===== src/rtl/kaktovik_pkg.sv =====
// Shared Kaktovik glyph definitions: segment patterns, the decoded output word,
// and the pattern-to-digit lookup used by the encoder and any future checkers.
package kaktovik_pkg;

  typedef enum logic {SETTLE, LOCKED} state_t;

  typedef struct packed {
    logic       err;
    logic       blank;
    logic       v;
    logic [4:0] value;
  } word_t;

  localparam logic [7:0] GLYPH_ZERO  = 8'h04;
  localparam logic [7:0] GLYPH_BLANK = 8'h00;

  // Index is the digit value; 19 is the all-on glyph and no pattern maps to 30.
  localparam logic [7:0] GLYPH_TBL [30] = '{
    8'h04, 8'h01, 8'h07, 8'h0F, 8'h1F,
    8'h20, 8'h21, 8'h27, 8'h2F, 8'h3F,
    8'h60, 8'h61, 8'h67, 8'h6F, 8'h7F,
    8'hE0, 8'hE1, 8'hE7, 8'hEF, 8'hFF,
    8'hC0, 8'hC1, 8'hC7, 8'hCF, 8'hDF,
    8'hA0, 8'hA1, 8'hA7, 8'hAF, 8'hBF
  };

  // Returns {err, blank, value}.
  function automatic logic [6:0] glyph_to_value(input logic [7:0] p);
    logic [6:0] r;
    r = {1'b1, 1'b0, 5'd0};
    if (p == GLYPH_BLANK) r = {1'b0, 1'b1, 5'd0};
    for (int i = 0; i < 30; i++) begin
      if (p == GLYPH_TBL[i]) r = {2'b00, 5'(i)};
    end
    return r;
  endfunction

endpackage


===== src/rtl/kaktovik_glyph_classify.sv =====
// Combinational classifier: normalised segment pattern to Kaktovik digit,
// blank or invalid.
module kaktovik_glyph_classify
  import kaktovik_pkg::*;
(
  input  logic [7:0] pat,
  output logic [4:0] value,
  output logic       v,
  output logic       blank,
  output logic       err
);

  logic [6:0] res;

  assign res                 = glyph_to_value(pat);
  assign {err, blank, value} = res;
  assign v                   = (value >= 5'd20);

endmodule


===== src/rtl/kaktovik_segment_encoder.sv =====
// Samples a live 8-segment Kaktovik pattern, debounces it, and presents each
// newly stable glyph once on a valid/ready port with a one-entry overflow slot.
module kaktovik_segment_encoder
  import kaktovik_pkg::*;
#(
  parameter int STABLE_CYCLES = 4,
  parameter int CNT_W         = 8
) (
  input  logic       clk,
  input  logic       rst,
  input  logic       AL,
  input  logic [7:0] SEG,
  input  logic       out_ready,
  output logic       out_valid,
  output logic [4:0] VALUE,
  output logic       V,
  output logic       BLANK,
  output logic       ERR,
  output logic       OVR
);

  localparam logic [CNT_W-1:0] STABLE_CNT = CNT_W'(STABLE_CYCLES);
  localparam logic [CNT_W-1:0] CNT_MAX    = {CNT_W{1'b1}};

  // Stage p0: raw input sample; vld_p0 keeps the reset-time sample out of the count.
  logic       al_p0;
  logic [7:0] seg_p0;
  logic       vld_p0;
  logic [7:0] pat_p0;

  always_ff @(posedge clk) begin
    al_p0  <= AL;
    seg_p0 <= SEG;
  end

  always_ff @(posedge clk) begin
    if (rst) vld_p0 <= 1'b0;
    else     vld_p0 <= 1'b1;
  end

  assign pat_p0 = seg_p0 ^ {8{~al_p0}};

  word_t cls_word;

  kaktovik_glyph_classify u_classify (
    .pat   (pat_p0),
    .value (cls_word.value),
    .v     (cls_word.v),
    .blank (cls_word.blank),
    .err   (cls_word.err)
  );

  // Stability tracking compares the raw {AL, SEG} so an AL flip restarts settling.
  state_t           state_q, state_d;
  logic [CNT_W-1:0] cnt_q, cnt_d;
  logic [8:0]       last_q, last_d;
  logic             emit;

  always_comb begin
    state_d = state_q;
    cnt_d   = cnt_q;
    last_d  = last_q;
    emit    = 1'b0;
    if (vld_p0) begin
      if ({al_p0, seg_p0} != last_q) begin
        last_d  = {al_p0, seg_p0};
        cnt_d   = CNT_W'(1);
        state_d = SETTLE;
      end else if (cnt_q != CNT_MAX) begin
        cnt_d = cnt_q + CNT_W'(1);
      end
      if (state_d == SETTLE && cnt_d == STABLE_CNT) begin
        emit    = 1'b1;
        state_d = LOCKED;
      end
    end
  end

  // Stage p1: output register plus pending slot.
  word_t word_p1, word_d;
  logic  vld_p1, vld_d;
  word_t pnd_q, pnd_d;
  logic  pnd_vld_q, pnd_vld_d;
  logic  ovr_q, ovr_d;
  logic  xfer;

  assign xfer = vld_p1 & out_ready;

  always_comb begin
    word_d    = word_p1;
    vld_d     = vld_p1;
    pnd_d     = pnd_q;
    pnd_vld_d = pnd_vld_q;
    ovr_d     = ovr_q;
    if (xfer) begin
      if (pnd_vld_q) begin
        word_d    = pnd_q;
        pnd_vld_d = emit;
        if (emit) pnd_d = cls_word;
      end else if (emit) begin
        word_d = cls_word;
      end else begin
        vld_d = 1'b0;
      end
    end else if (emit) begin
      if (!vld_p1) begin
        word_d = cls_word;
        vld_d  = 1'b1;
      end else begin
        pnd_d     = cls_word;
        pnd_vld_d = 1'b1;
        if (pnd_vld_q) ovr_d = 1'b1;
      end
    end
  end

  always_ff @(posedge clk) begin
    if (rst) begin
      state_q   <= SETTLE;
      cnt_q     <= '0;
      last_q    <= {1'b1, GLYPH_BLANK};
      word_p1   <= '0;
      vld_p1    <= 1'b0;
      pnd_vld_q <= 1'b0;
      ovr_q     <= 1'b0;
    end else begin
      state_q   <= state_d;
      cnt_q     <= cnt_d;
      last_q    <= last_d;
      word_p1   <= word_d;
      vld_p1    <= vld_d;
      pnd_vld_q <= pnd_vld_d;
      ovr_q     <= ovr_d;
    end
  end

  always_ff @(posedge clk) begin
    pnd_q <= pnd_d;
  end

  assign out_valid = vld_p1;
  assign VALUE     = word_p1.value;
  assign V         = word_p1.v;
  assign BLANK     = word_p1.blank;
  assign ERR       = word_p1.err;
  assign OVR       = ovr_q;

endmodule


===== config.mk =====
export PLATFORM = asap7
export DESIGN_NAME = kaktovik_segment_encoder
export DESIGN_NICKNAME = d
export VERILOG_FILES = /design/src/rtl/kaktovik_pkg.sv /design/src/rtl/kaktovik_glyph_classify.sv /design/src/rtl/kaktovik_segment_encoder.sv
export SDC_FILE = /design/constraint.sdc
export NUM_CORES = 1
export LEC_CHECK = 0
export ABC_AREA = 1
export BUFFER_PORTS_ARGS = -buffer_cell BUFx2_ASAP7_75t_R
export CAP_MARGIN = 20
export CORE_UTILIZATION = 50
export CORNER = BC
export CTS_CLUSTER_SIZE = 25
export DETAILED_ROUTE_END_ITERATION = 10
export PLACE_DENSITY = 0.7
export SYNTH_ARGS = -nofsm -noshare
export SYNTH_HDL_FRONTEND = slang
export SYNTH_HIERARCHICAL = 1
export SYNTH_MINIMUM_KEEP_SIZE = 0
export SYNTH_SLANG_ARGS = --single-unit

===== constraint.sdc =====
# times in ps, capacitances in fF
create_clock -name clk -period 260 [get_ports clk]
set_input_delay 52 -clock clk [delete_from_list [all_inputs] [get_ports clk]]
set_output_delay 52 -clock clk [all_outputs]
set_load 0.5 [all_outputs]

==> results of run 1 <==
==> timing repair <==
item / in CTS / in global routing
resized for setup: 0 / 2
setup buffers: 0 / 4
endpoints found under the setup margin: 0 / 1
==> metal layers <==
metal / track usage / wire length (µm) / vias to the layer above
M7: 0 / 0 / -
M2: 0.145 / 291 / 1429
M1: - / - / 1146
M6: 0 / 0 / 0
M3: 0.120 / 305 / 55
M5: 0.0146 / 9 / 0
M4: 0.0177 / 26 / 11
==> power groups by stage <==
stage | registers, µW | logic [µW] | clock network (µW)
after floorplan | 294 | 107 | 0
after global placement | 295 | 115 | 0
after detailed placement | 295 | 116 | 0
after CTS | 285 | 116 | 190
after global routing | 286 | 125 | 197
final | 285 | 120 | 187
==> cells in the mapped netlist (all sizes together) <==
library cell  instances
OAI22                 1
NOR2                 31
NAND2                64
NOR3                  8
XNOR2                 9
DFFHQN               47
NAND3                15
OA211                13
AOI21                18
OAI21                24
XOR2                  8
OR5                   1
BUF                  11
AO21                  6
INV                  48
AND3                  4
AND4                  1
AND2                  8
OA21                 17
OR4                   1
AOI211                4
==> cell type report <==
type | count | area share
clock buffer | 6 | 0.0163
multi-input combinational | 233 | 0.556
sequential | 47 | 0.278
timing repair buffer | 33 | 0.0559
inverter | 48 | 0.0458
clock inverter | 2 | 0.00799
tap | 68 | 0.0402
==> critical path, stage by stage, from the launching register on <==
cell and delay, ps:
DFFHQNx1 44, BUFx6f 19, XNOR2x2 34, NAND2x2 16
NOR2x2 19, NAND2x2 16, OAI21x1 14, NOR3x2 16
NAND2x2 12, NOR2x2 10, OA21x2 18, NAND3x1 8
AOI21x1 9
==> placed cells by master (no fill, tap or decap), types with 4 or more instances in the layout <==
cell type	synthesis	routed
NAND2x1	53	51
DFFHQNx1	47	47
AO21x1	6	6
NAND2x2	11	13
BUFx3	1	9
INVx1	39	39
BUFx2	6	26
NOR2x2	7	7
NOR3x1	6	6
INVx2	7	7
NAND3x1	13	13
AOI21x1	18	18
NOR2x1	24	24
AND2x2	7	7
OAI21x1	24	24
XOR2x2	7	7
OA211x2	13	13
AOI211x1	4	4
OA21x2	17	17
XNOR2x2	9	9
==> stage by stage <==
stage | std cells | setup WS, ps | hold slack, ps
floorplan | 339 | 21.7 | 35.2
finish | 437 | 8.01 | 4.07
CTS | 433 | 4.29 | 2.86
global route | 437 | -1.14 | 0.749
detailed placement | 425 | 10.1 | 36.2
global placement | 425 | 12.8 | 35.9
==> flip-flops by register name (all words and copies together), names as in the netlist, 5 cells and up <==
register and flops:
last_q 9, cnt_q 8, pnd_q 8, seg_p0 8
VALUE 5
==> logic make-up after synthesis <==
family          Yosys count  synth area share
simple gates            133             0.338
compound gates           83             0.214
buf+inv                  59            0.0784
flops                    47             0.308
xor+xnor                 17            0.0616
==> worst paths after layout <==
kind	start	to	slack [ps]	depth (start not counted)
worst max-delay path	al_p0	ERR	8	12
worst max register to register	al_p0	ERR	8	12
worst min-delay path	AL	al_p0	4	1
worst min register to register	pnd_q[2]	pnd_q[2]	37	1
==> results.py, run 1 <==
metrics = {
    "run_status": {
        "outcome": "finished, final reports clean",
    },
    "die": {
        "initial_core_util": 0.516,
        "dieHeight_um": 11.4,
        "ios": 22,
        "die_x_um": 11.4,
        "rows": 34,
        "core-area_um2": 86.3,
        "die-area_um2": 131,
    },
    "synthesis": {
        "ys_types": 33,
        "yosysSeqAreaShare": 0.308,
        "syn_nets": 351,
        "ys_ff_latch": 47,
        "yosysTopAreaCell": "DFFHQNx1",
        "yosys_warnings": 33,
        "synth_area_leaders": "DFFHQNx1, NAND2x1, OAI21x1",
        "syn_avg_cell_area_um2": 0.131,
        "synth_area_um2": 44.5,
        "synth_top_area_share": 0.308,
        "netlist_instances": 339,
    },
    "place": {
        "portBuffers": 21,
        "placed_cell_area_um2": 47.6,
        "dp_hpwl_um": 491,
        "place_congestion": 0.547,
    },
    "worst_setup_path": {
        "critPathMaxFanout": 10,
        "crit_arrival_ps": 284,
        "crit_path_start_kind": "flop",
        "endpoint_kind": "flop",
        "critPathKind": "flop to flop",
        "worstPathRequired_ps": 292,
    },
    "clocking": {
        "cts_tree": "built",
        "clock_sinks": 47,
        "cts_root_buf": "BUFx2",
        "h-tree-depth": 2,
        "cts_max_path_buffers": 2,
        "holdBufCountCts": 0,
        "clock_latency_ps": 43,
        "numCtsBuffers": 5,
        "clkTransAtPathRegs_ps": 36,
    },
    "sta": {
        "fmax_mhz": 3970,
        "finalCritPeriodShare": 0.969,
        "maxSlewHeadroom": 0.740,
        "setup_viol": 0,
        "worst_slew_pin_slew_ps": 83.3,
        "fin_crit_ps": 252,
        "fin_worst_skew_ps": 4.77,
        "hold_viol": 0,
        "tns_ps": 0,
        "finalMaxSlewViolations": 0,
    },
    "route": {
        "first_iter_violations": 40,
        "wl_per_cell_um": 1.45,
        "num_vias": 2641,
        "viasPerCell": 6.04,
        "antenna_left": 0,
        "drcViolationCount": 0,
        "first_pass_iters": 2,
        "wl_um": 633,
    },
    "finish": {
        "area_delta_synth_final_pct": 10.9,
        "postLayoutCellArea_um2": 49.3,
        "fin_nets": 380,
        "drive_gt1_frac": 0.350,
        "nFillCells": 451,
        "diodes": 0,
        "register_area_um2": 13.7,
        "multiInputGateArea_um2": 27.4,
        "utilization": 0.572,
    },
    "grt": {
        "grt_pass1_wl_um": 1090,
        "grtUsageTotal": 0.0610,
        "grt_pass1_vias": 2491,
        "grt.overflow.total": 0,
        "grt_max_degree": 19,
    },
    "pwr": {
        "power.share.combinational": 0.202,
        "pwr-share-clk": 0.316,
        "ir_worst_vdd_mv": 4.02,
        "p_total_uw": 591,
        "switching_share": 0.306,
        "p_int_uw": 411,
        "switchingPower_uw": 181,
        "p_per_area_mw_per_mm2": 12000,
        "p_leak_uw": 0.0321,
        "p_seq_frac": 0.482,
    },
    "hold_path": {
        "hold_path.class": "input pin to flop",
    },
    "job": {
        "maxCapViolations": 0,
    },
}
Note: power is estimated with default switching activity, not from simulation.
==> run 2, diff against run 1 <==
--- a/config.mk
+++ b/config.mk
@@ -12,7 +12,7 @@
 export CORNER = BC
 export CTS_CLUSTER_SIZE = 25
 export DETAILED_ROUTE_END_ITERATION = 10
-export PLACE_DENSITY = 0.7
+export PLACE_DENSITY = 0.71
 export SYNTH_ARGS = -nofsm -noshare
 export SYNTH_HDL_FRONTEND = slang
 export SYNTH_HIERARCHICAL = 1
==> run 2 against run 1 <==
Compared with the run above: clock power about the same; total power about the same; worst setup slack improved by 1.6 ps; sequential cell count unchanged; sequential share of layout area about the same; non-clock buffer count unchanged; global-route usage increased by 0.21 points; maximum frequency increased by 0.63%; cell count unchanged; hold slack improved by 0.19 ps; via count decreased by 0.27%; design area about the same; critical path type unchanged; critical endpoint unchanged.
==> results.py, run 2 (synthesis results as in run 1) <==
metrics = {
    "finish": {
        "final_common_cell": "NAND2x1",
        "largest_reg_flops": 9,
        "layout_common_cells": "NAND2x1, DFFHQNx1, INVx1",
        "drive_gt1_frac": 0.350,
        "diodes": 0,
        "area_delta_synth_final_pct": 10.8,
        "regMostFlops": "last_q",
        "fin_nets": 380,
        "postLayoutCellArea_um2": 49.3,
    },
    "place": {
        "place_congestion": 0.558,
        "placed_cell_area_um2": 47.3,
        "portBuffers": 21,
        "dp_hpwl_um": 508,
    },
    "worst_setup_path": {
        "cp_slowest_cell": "DFFHQNx1",
        "critPathKind": "flop to flop",
        "crit_arrival_ps": 281,
        "worstPathRequired_ps": 291,
        "cpMostUsedCell": "NAND2x2",
        "reg2reg_depth": 12,
        "crit_path_start_kind": "flop",
        "crit_chain": "BUFx6f, XNOR2x2, NAND2x2, NOR2x2, NAND2x2, OAI21x1, NOR3x2, NAND2x2, NOR2x2, OA21x2, NAND3x1, AOI21x1",
        "endpoint_kind": "flop",
        "critPathMaxFanout": 10,
        "slowest_delay_ps": 44,
    },
    "run_status": {
        "outcome": "finished, final reports clean",
    },
    "clocking": {
        "cts_tree": "built",
        "clock_sinks": 47,
        "clkTransAtPathRegs_ps": 37,
        "cts_max_path_buffers": 2,
        "numCtsBuffers": 5,
        "holdBufCountCts": 0,
        "clock_latency_ps": 43,
        "h-tree-depth": 2,
        "cts_root_buf": "BUFx2",
    },
    "route": {
        "first_iter_violations": 45,
        "first_pass_iters": 4,
        "num_vias": 2634,
        "antenna_left": 0,
        "viasPerCell": 6.03,
        "wl_per_cell_um": 1.48,
        "wl_um": 647,
        "drcViolationCount": 0,
    },
    "pwr": {
        "p_per_area_mw_per_mm2": 12000,
        "p_total_uw": 592,
        "ir_worst_vdd_mv": 3.73,
        "p_leak_uw": 0.0319,
    },
    "die": {
        "initial_core_util": 0.516,
        "core-area_um2": 86.3,
        "die_x_um": 11.4,
        "die-area_um2": 131,
        "dieHeight_um": 11.4,
        "ios": 22,
        "rows": 34,
    },
    "sta": {
        "fin_crit_ps": 250,
        "finalMaxSlewViolations": 0,
        "hold_viol": 0,
        "maxSlewHeadroom": 0.741,
        "fin_worst_skew_ps": 4.45,
        "worst_slew_pin_slew_ps": 82.9,
        "fmax_mhz": 3990,
        "finalCritPeriodShare": 0.963,
        "setup_viol": 0,
    },
    "grt": {
        "grt_pass1_vias": 2561,
        "grt_pass1_wl_um": 1130,
        "grt_max_degree": 19,
        "grt.overflow.total": 0,
        "grtUsageTotal": 0.0631,
    },
    "hold_path": {
        "hold_path.class": "input pin to flop",
        "holdPathStages": 1,
    },
    "job": {
        "maxCapViolations": 0,
    },
}
run 2: changes by cell type in the layout (fill, tap and decap cells not counted):
| cell | before | now |
|---|---|---|
| BUFx3 | 9 | 11 |
| BUFx6f | 3 | 1 |
| AND3x2 | 1 | 0 |
| AND3x4 | 0 | 1 |
run 2: final cells by class:
| type | count | area (µm²) |
|---|---|---|
| Sequential cell | 47 | 13.7 |
| Inverter | 48 | 2.26 |
| Multi-Input combinational cell | 233 | 27.5 |
| Tap cell | 68 | 1.98 |
| Fill cell | 458 | 37.0 |
| Clock buffer | 6 | 0.802 |
| Timing Repair Buffer | 33 | 2.64 |
| Clock inverter | 2 | 0.394 |
run 2: report_power, final:
group | switching [µW] | internal (µW)
combinational | 70.7 | 50.2
sequential | 8.27 | 277
clock | 101 | 84.5
total | 180 | 411
run 2: path summary, 6_finish.rpt:
path         startpoint  slack (ps)        end
max               al_p0          10        ERR
min reg2reg    pnd_q[1]          38   pnd_q[1]
min              SEG[7]           4  seg_p0[7]
max reg2reg       al_p0          10        ERR
run 2: per-layer routing:
metal  global-route usage  part of all wire  wire length, µm  up-vias
M4                 0.0177             0.049               32        9
M3                  0.124              0.49              318       87
M2                  0.151              0.44              286     1394
M6                      0                 0                0        0
M7                      0                 0                0        -
M5                 0.0140             0.014                9        0
M1                      -                 -                -     1144
run 2: worst max-delay path: cells and delay by family, from the launching register on:
family	cells	cell delay, ps
DFF	1	44
buffers and inverters	1	19
AOI/OAI and AO/OA	3	41
xor gates and xnor gates	1	33
and+or+nand+nor	7	98
run 2: metrics by stage:
step,std cells,hold slack (ps),setup slack (ps),setup TNS [ps],utilization
5_1_grt,437,0.719,-0.998,-0.998,0.571
4_1_cts,431,3.47,5.42,0,0.563
2_1_floorplan,339,35.2,21.7,0,-
3_3_place_gp,423,35.9,11.8,0,0.549
6_report,437,4.25,9.57,0,0.571
3_5_place_dp,423,36.3,10.1,0,0.549
run 2: repair_timing:
action	4_1_cts	5_1_grt
setup buffers	0	6
resized for setup	0	3
setup endpoints to repair	0	7
==> run 3, diff against run 2 <==
--- a/config.mk
+++ b/config.mk
@@ -6,7 +6,7 @@
 export NUM_CORES = 1
 export LEC_CHECK = 0
 export ABC_AREA = 1
-export BUFFER_PORTS_ARGS = -buffer_cell BUFx2_ASAP7_75t_R
+export BUFFER_PORTS_ARGS = -buffer_cell BUFx4_ASAP7_75t_R
 export CAP_MARGIN = 20
 export CORE_UTILIZATION = 50
 export CORNER = BC
==> run 3 against run 2 <==
Compared with the run above: cell count fell by 0.69%; worst setup slack got worse by 0.21 ps; global-route usage decreased by 0.28 points; clock power decreased by 27%; via count is 0.84% lower; combinational power hardly changed; sequential share of layout area rose by 0.12 points; register-to-register slack barely moved; critical path depth stayed put; total power down 8.4%; critical path type unchanged; critical endpoint unchanged; largest cell class unchanged; largest power group unchanged.
==> results.py, run 3 (synthesis results as in run 1) <==
metrics = {
    "die": {
        "die-area_um2": 131,
        "dieHeight_um": 11.4,
        "rows": 34,
        "die_x_um": 11.4,
        "core-area_um2": 86.3,
        "initial_core_util": 0.516,
        "ios": 22,
    },
    "sta": {
        "hold_viol": 0,
        "worst_slew_pin_slew_ps": 83.2,
        "maxSlewHeadroom": 0.740,
        "postLayoutSetupSlackWorst_ps": 9.37,
        "setup_viol": 0,
        "fin_crit_ps": 251,
        "fin_worst_skew_ps": 4.86,
        "fmax_mhz": 3990,
        "rsz0062_at_grt": "false",
        "finalMaxSlewViolations": 0,
        "tns_ps": 0,
        "finalCritPeriodShare": 0.964,
    },
    "finish": {
        "diodes": 0,
        "regMostFlops": "last_q",
        "drive_gt1_frac": 0.344,
        "fin_nets": 377,
        "largest_reg_flops": 9,
        "layout_common_cells": "NAND2x1, DFFHQNx1, INVx1",
        "postLayoutCellArea_um2": 49.1,
        "final_common_cell": "NAND2x1",
        "finalNonFillerCells": 434,
        "area_delta_synth_final_pct": 10.3,
    },
    "clocking": {
        "clock_latency_ps": 42,
        "numCtsBuffers": 5,
        "cts_max_path_buffers": 2,
        "holdBufCountCts": 0,
        "h-tree-depth": 2,
        "cts_tree": "built",
        "clock_sinks": 47,
        "clkTransAtPathRegs_ps": 34,
        "cts_root_buf": "BUFx2",
    },
    "worst_setup_path": {
        "crit_path_start_kind": "flop",
        "worstPathRequired_ps": 290,
        "critPathKind": "flop to flop",
        "crit_arrival_ps": 281,
        "endpoint_kind": "flop",
        "critPathMaxFanout": 10,
    },
    "hold_path": {
        "hold_path.class": "input pin to flop",
    },
    "run_status": {
        "outcome": "finished, final reports clean",
    },
    "route": {
        "antenna_left": 0,
        "wl_um": 611,
        "wl_per_cell_um": 1.41,
        "viasPerCell": 6.02,
        "first_iter_violations": 71,
        "first_pass_iters": 3,
        "drcViolationCount": 0,
        "num_vias": 2612,
    },
    "place": {
        "placed_cell_area_um2": 48.0,
        "place_congestion": 0.548,
        "dp_hpwl_um": 495,
        "place_ws_ps": 11.4,
        "portBuffers": 21,
        "dpl.cell_count": 423,
    },
    "job": {
        "maxCapViolations": 0,
    },
    "pwr": {
        "power.share.combinational": 0.223,
        "switching_share": 0.319,
        "switchingPower_uw": 173,
        "p_leak_uw": 0.0320,
        "p_seq_frac": 0.526,
        "p_per_area_mw_per_mm2": 11000,
        "ir_worst_vdd_mv": 3.33,
        "pwr-share-clk": 0.252,
        "p_int_uw": 369,
        "p_total_uw": 542,
    },
    "grt": {
        "grt_max_degree": 19,
        "grt_pass1_wl_um": 1090,
        "grt_pass1_vias": 2484,
        "grt.overflow.total": 0,
        "grtUsageTotal": 0.0603,
    },
}
run 3: cell types whose count changed in the layout (fill, tap and decap cells not counted):
cell	previous run	this run
BUFx4f	0	1
BUFx2	26	5
BUFx3	11	7
CKINVDCx5p33	1	0
BUFx4	0	21
AND3x2	0	1
AND3x4	1	0
BUFx6f	1	2
BUFx24	1	0
INVx6	0	1
run 3: repair_timing:
item,in CTS,in global routing
setup buffers,0,3
endpoints found under the setup margin,0,1
gates resized for setup,0,2
run 3: critical path, cell delays in order (launching register included):
cell and delay [ps]:
DFFHQNx1 44, BUFx6f 19, XNOR2x2 34, NAND2x2 16
NOR2x2 20, NAND2x2 16, OAI21x1 15, NOR3x2 16
NAND2x2 12, NOR2x2 10, OA21x2 18, NAND3x1 8
AOI21x1 10
run 3: layout make-up:
type	instances	area [µm²]
well taps	68	1.98
fillers	487	37.2
clock inverters	2	0.190
repair buffers	30	3.05
inverters	48	2.26
clock buffers	6	0.481
flip-flops and latches	47	13.7
multi-input cells	233	27.4
run 3: through the flow:
step / hold slack, ps / utilization
after global placement: 35.9 / 0.557
after detailed placement: 36.2 / 0.557
after floorplan: 35.2 / -
final: 10.7 / 0.569
after global routing: 8.47 / 0.569
after CTS: 10.5 / 0.564
run 3: path summary, 6_finish.rpt:
| path | startpoint | to | slack (ps) | cells after the start |
|---|---|---|---|---|
| min reg2reg | pnd_q[6] | pnd_q[6] | 37 | 1 |
| max | al_p0 | ERR | 9 | 12 |
| min | SEG[1] | seg_p0[1] | 11 | 1 |
| max reg2reg | al_p0 | ERR | 9 | 12 |
run 3: per-layer routing:
layer  up-vias  GRT usage  wire length [µm]
M7           -          0                 0
M6           0          0                 0
M5           0     0.0137                 8
M4           7     0.0159                34
M3          80      0.119               299
M2        1387      0.145               268
M1        1138          -                 -
run 3: power groups by stage:
stage	Combinational, µW	Clock (µW)	Sequential (µW)
detailed placement	118	0	295
finish	121	136	285
global route	126	146	286
global placement	117	0	295
CTS	118	139	285
floorplan	107	0	294
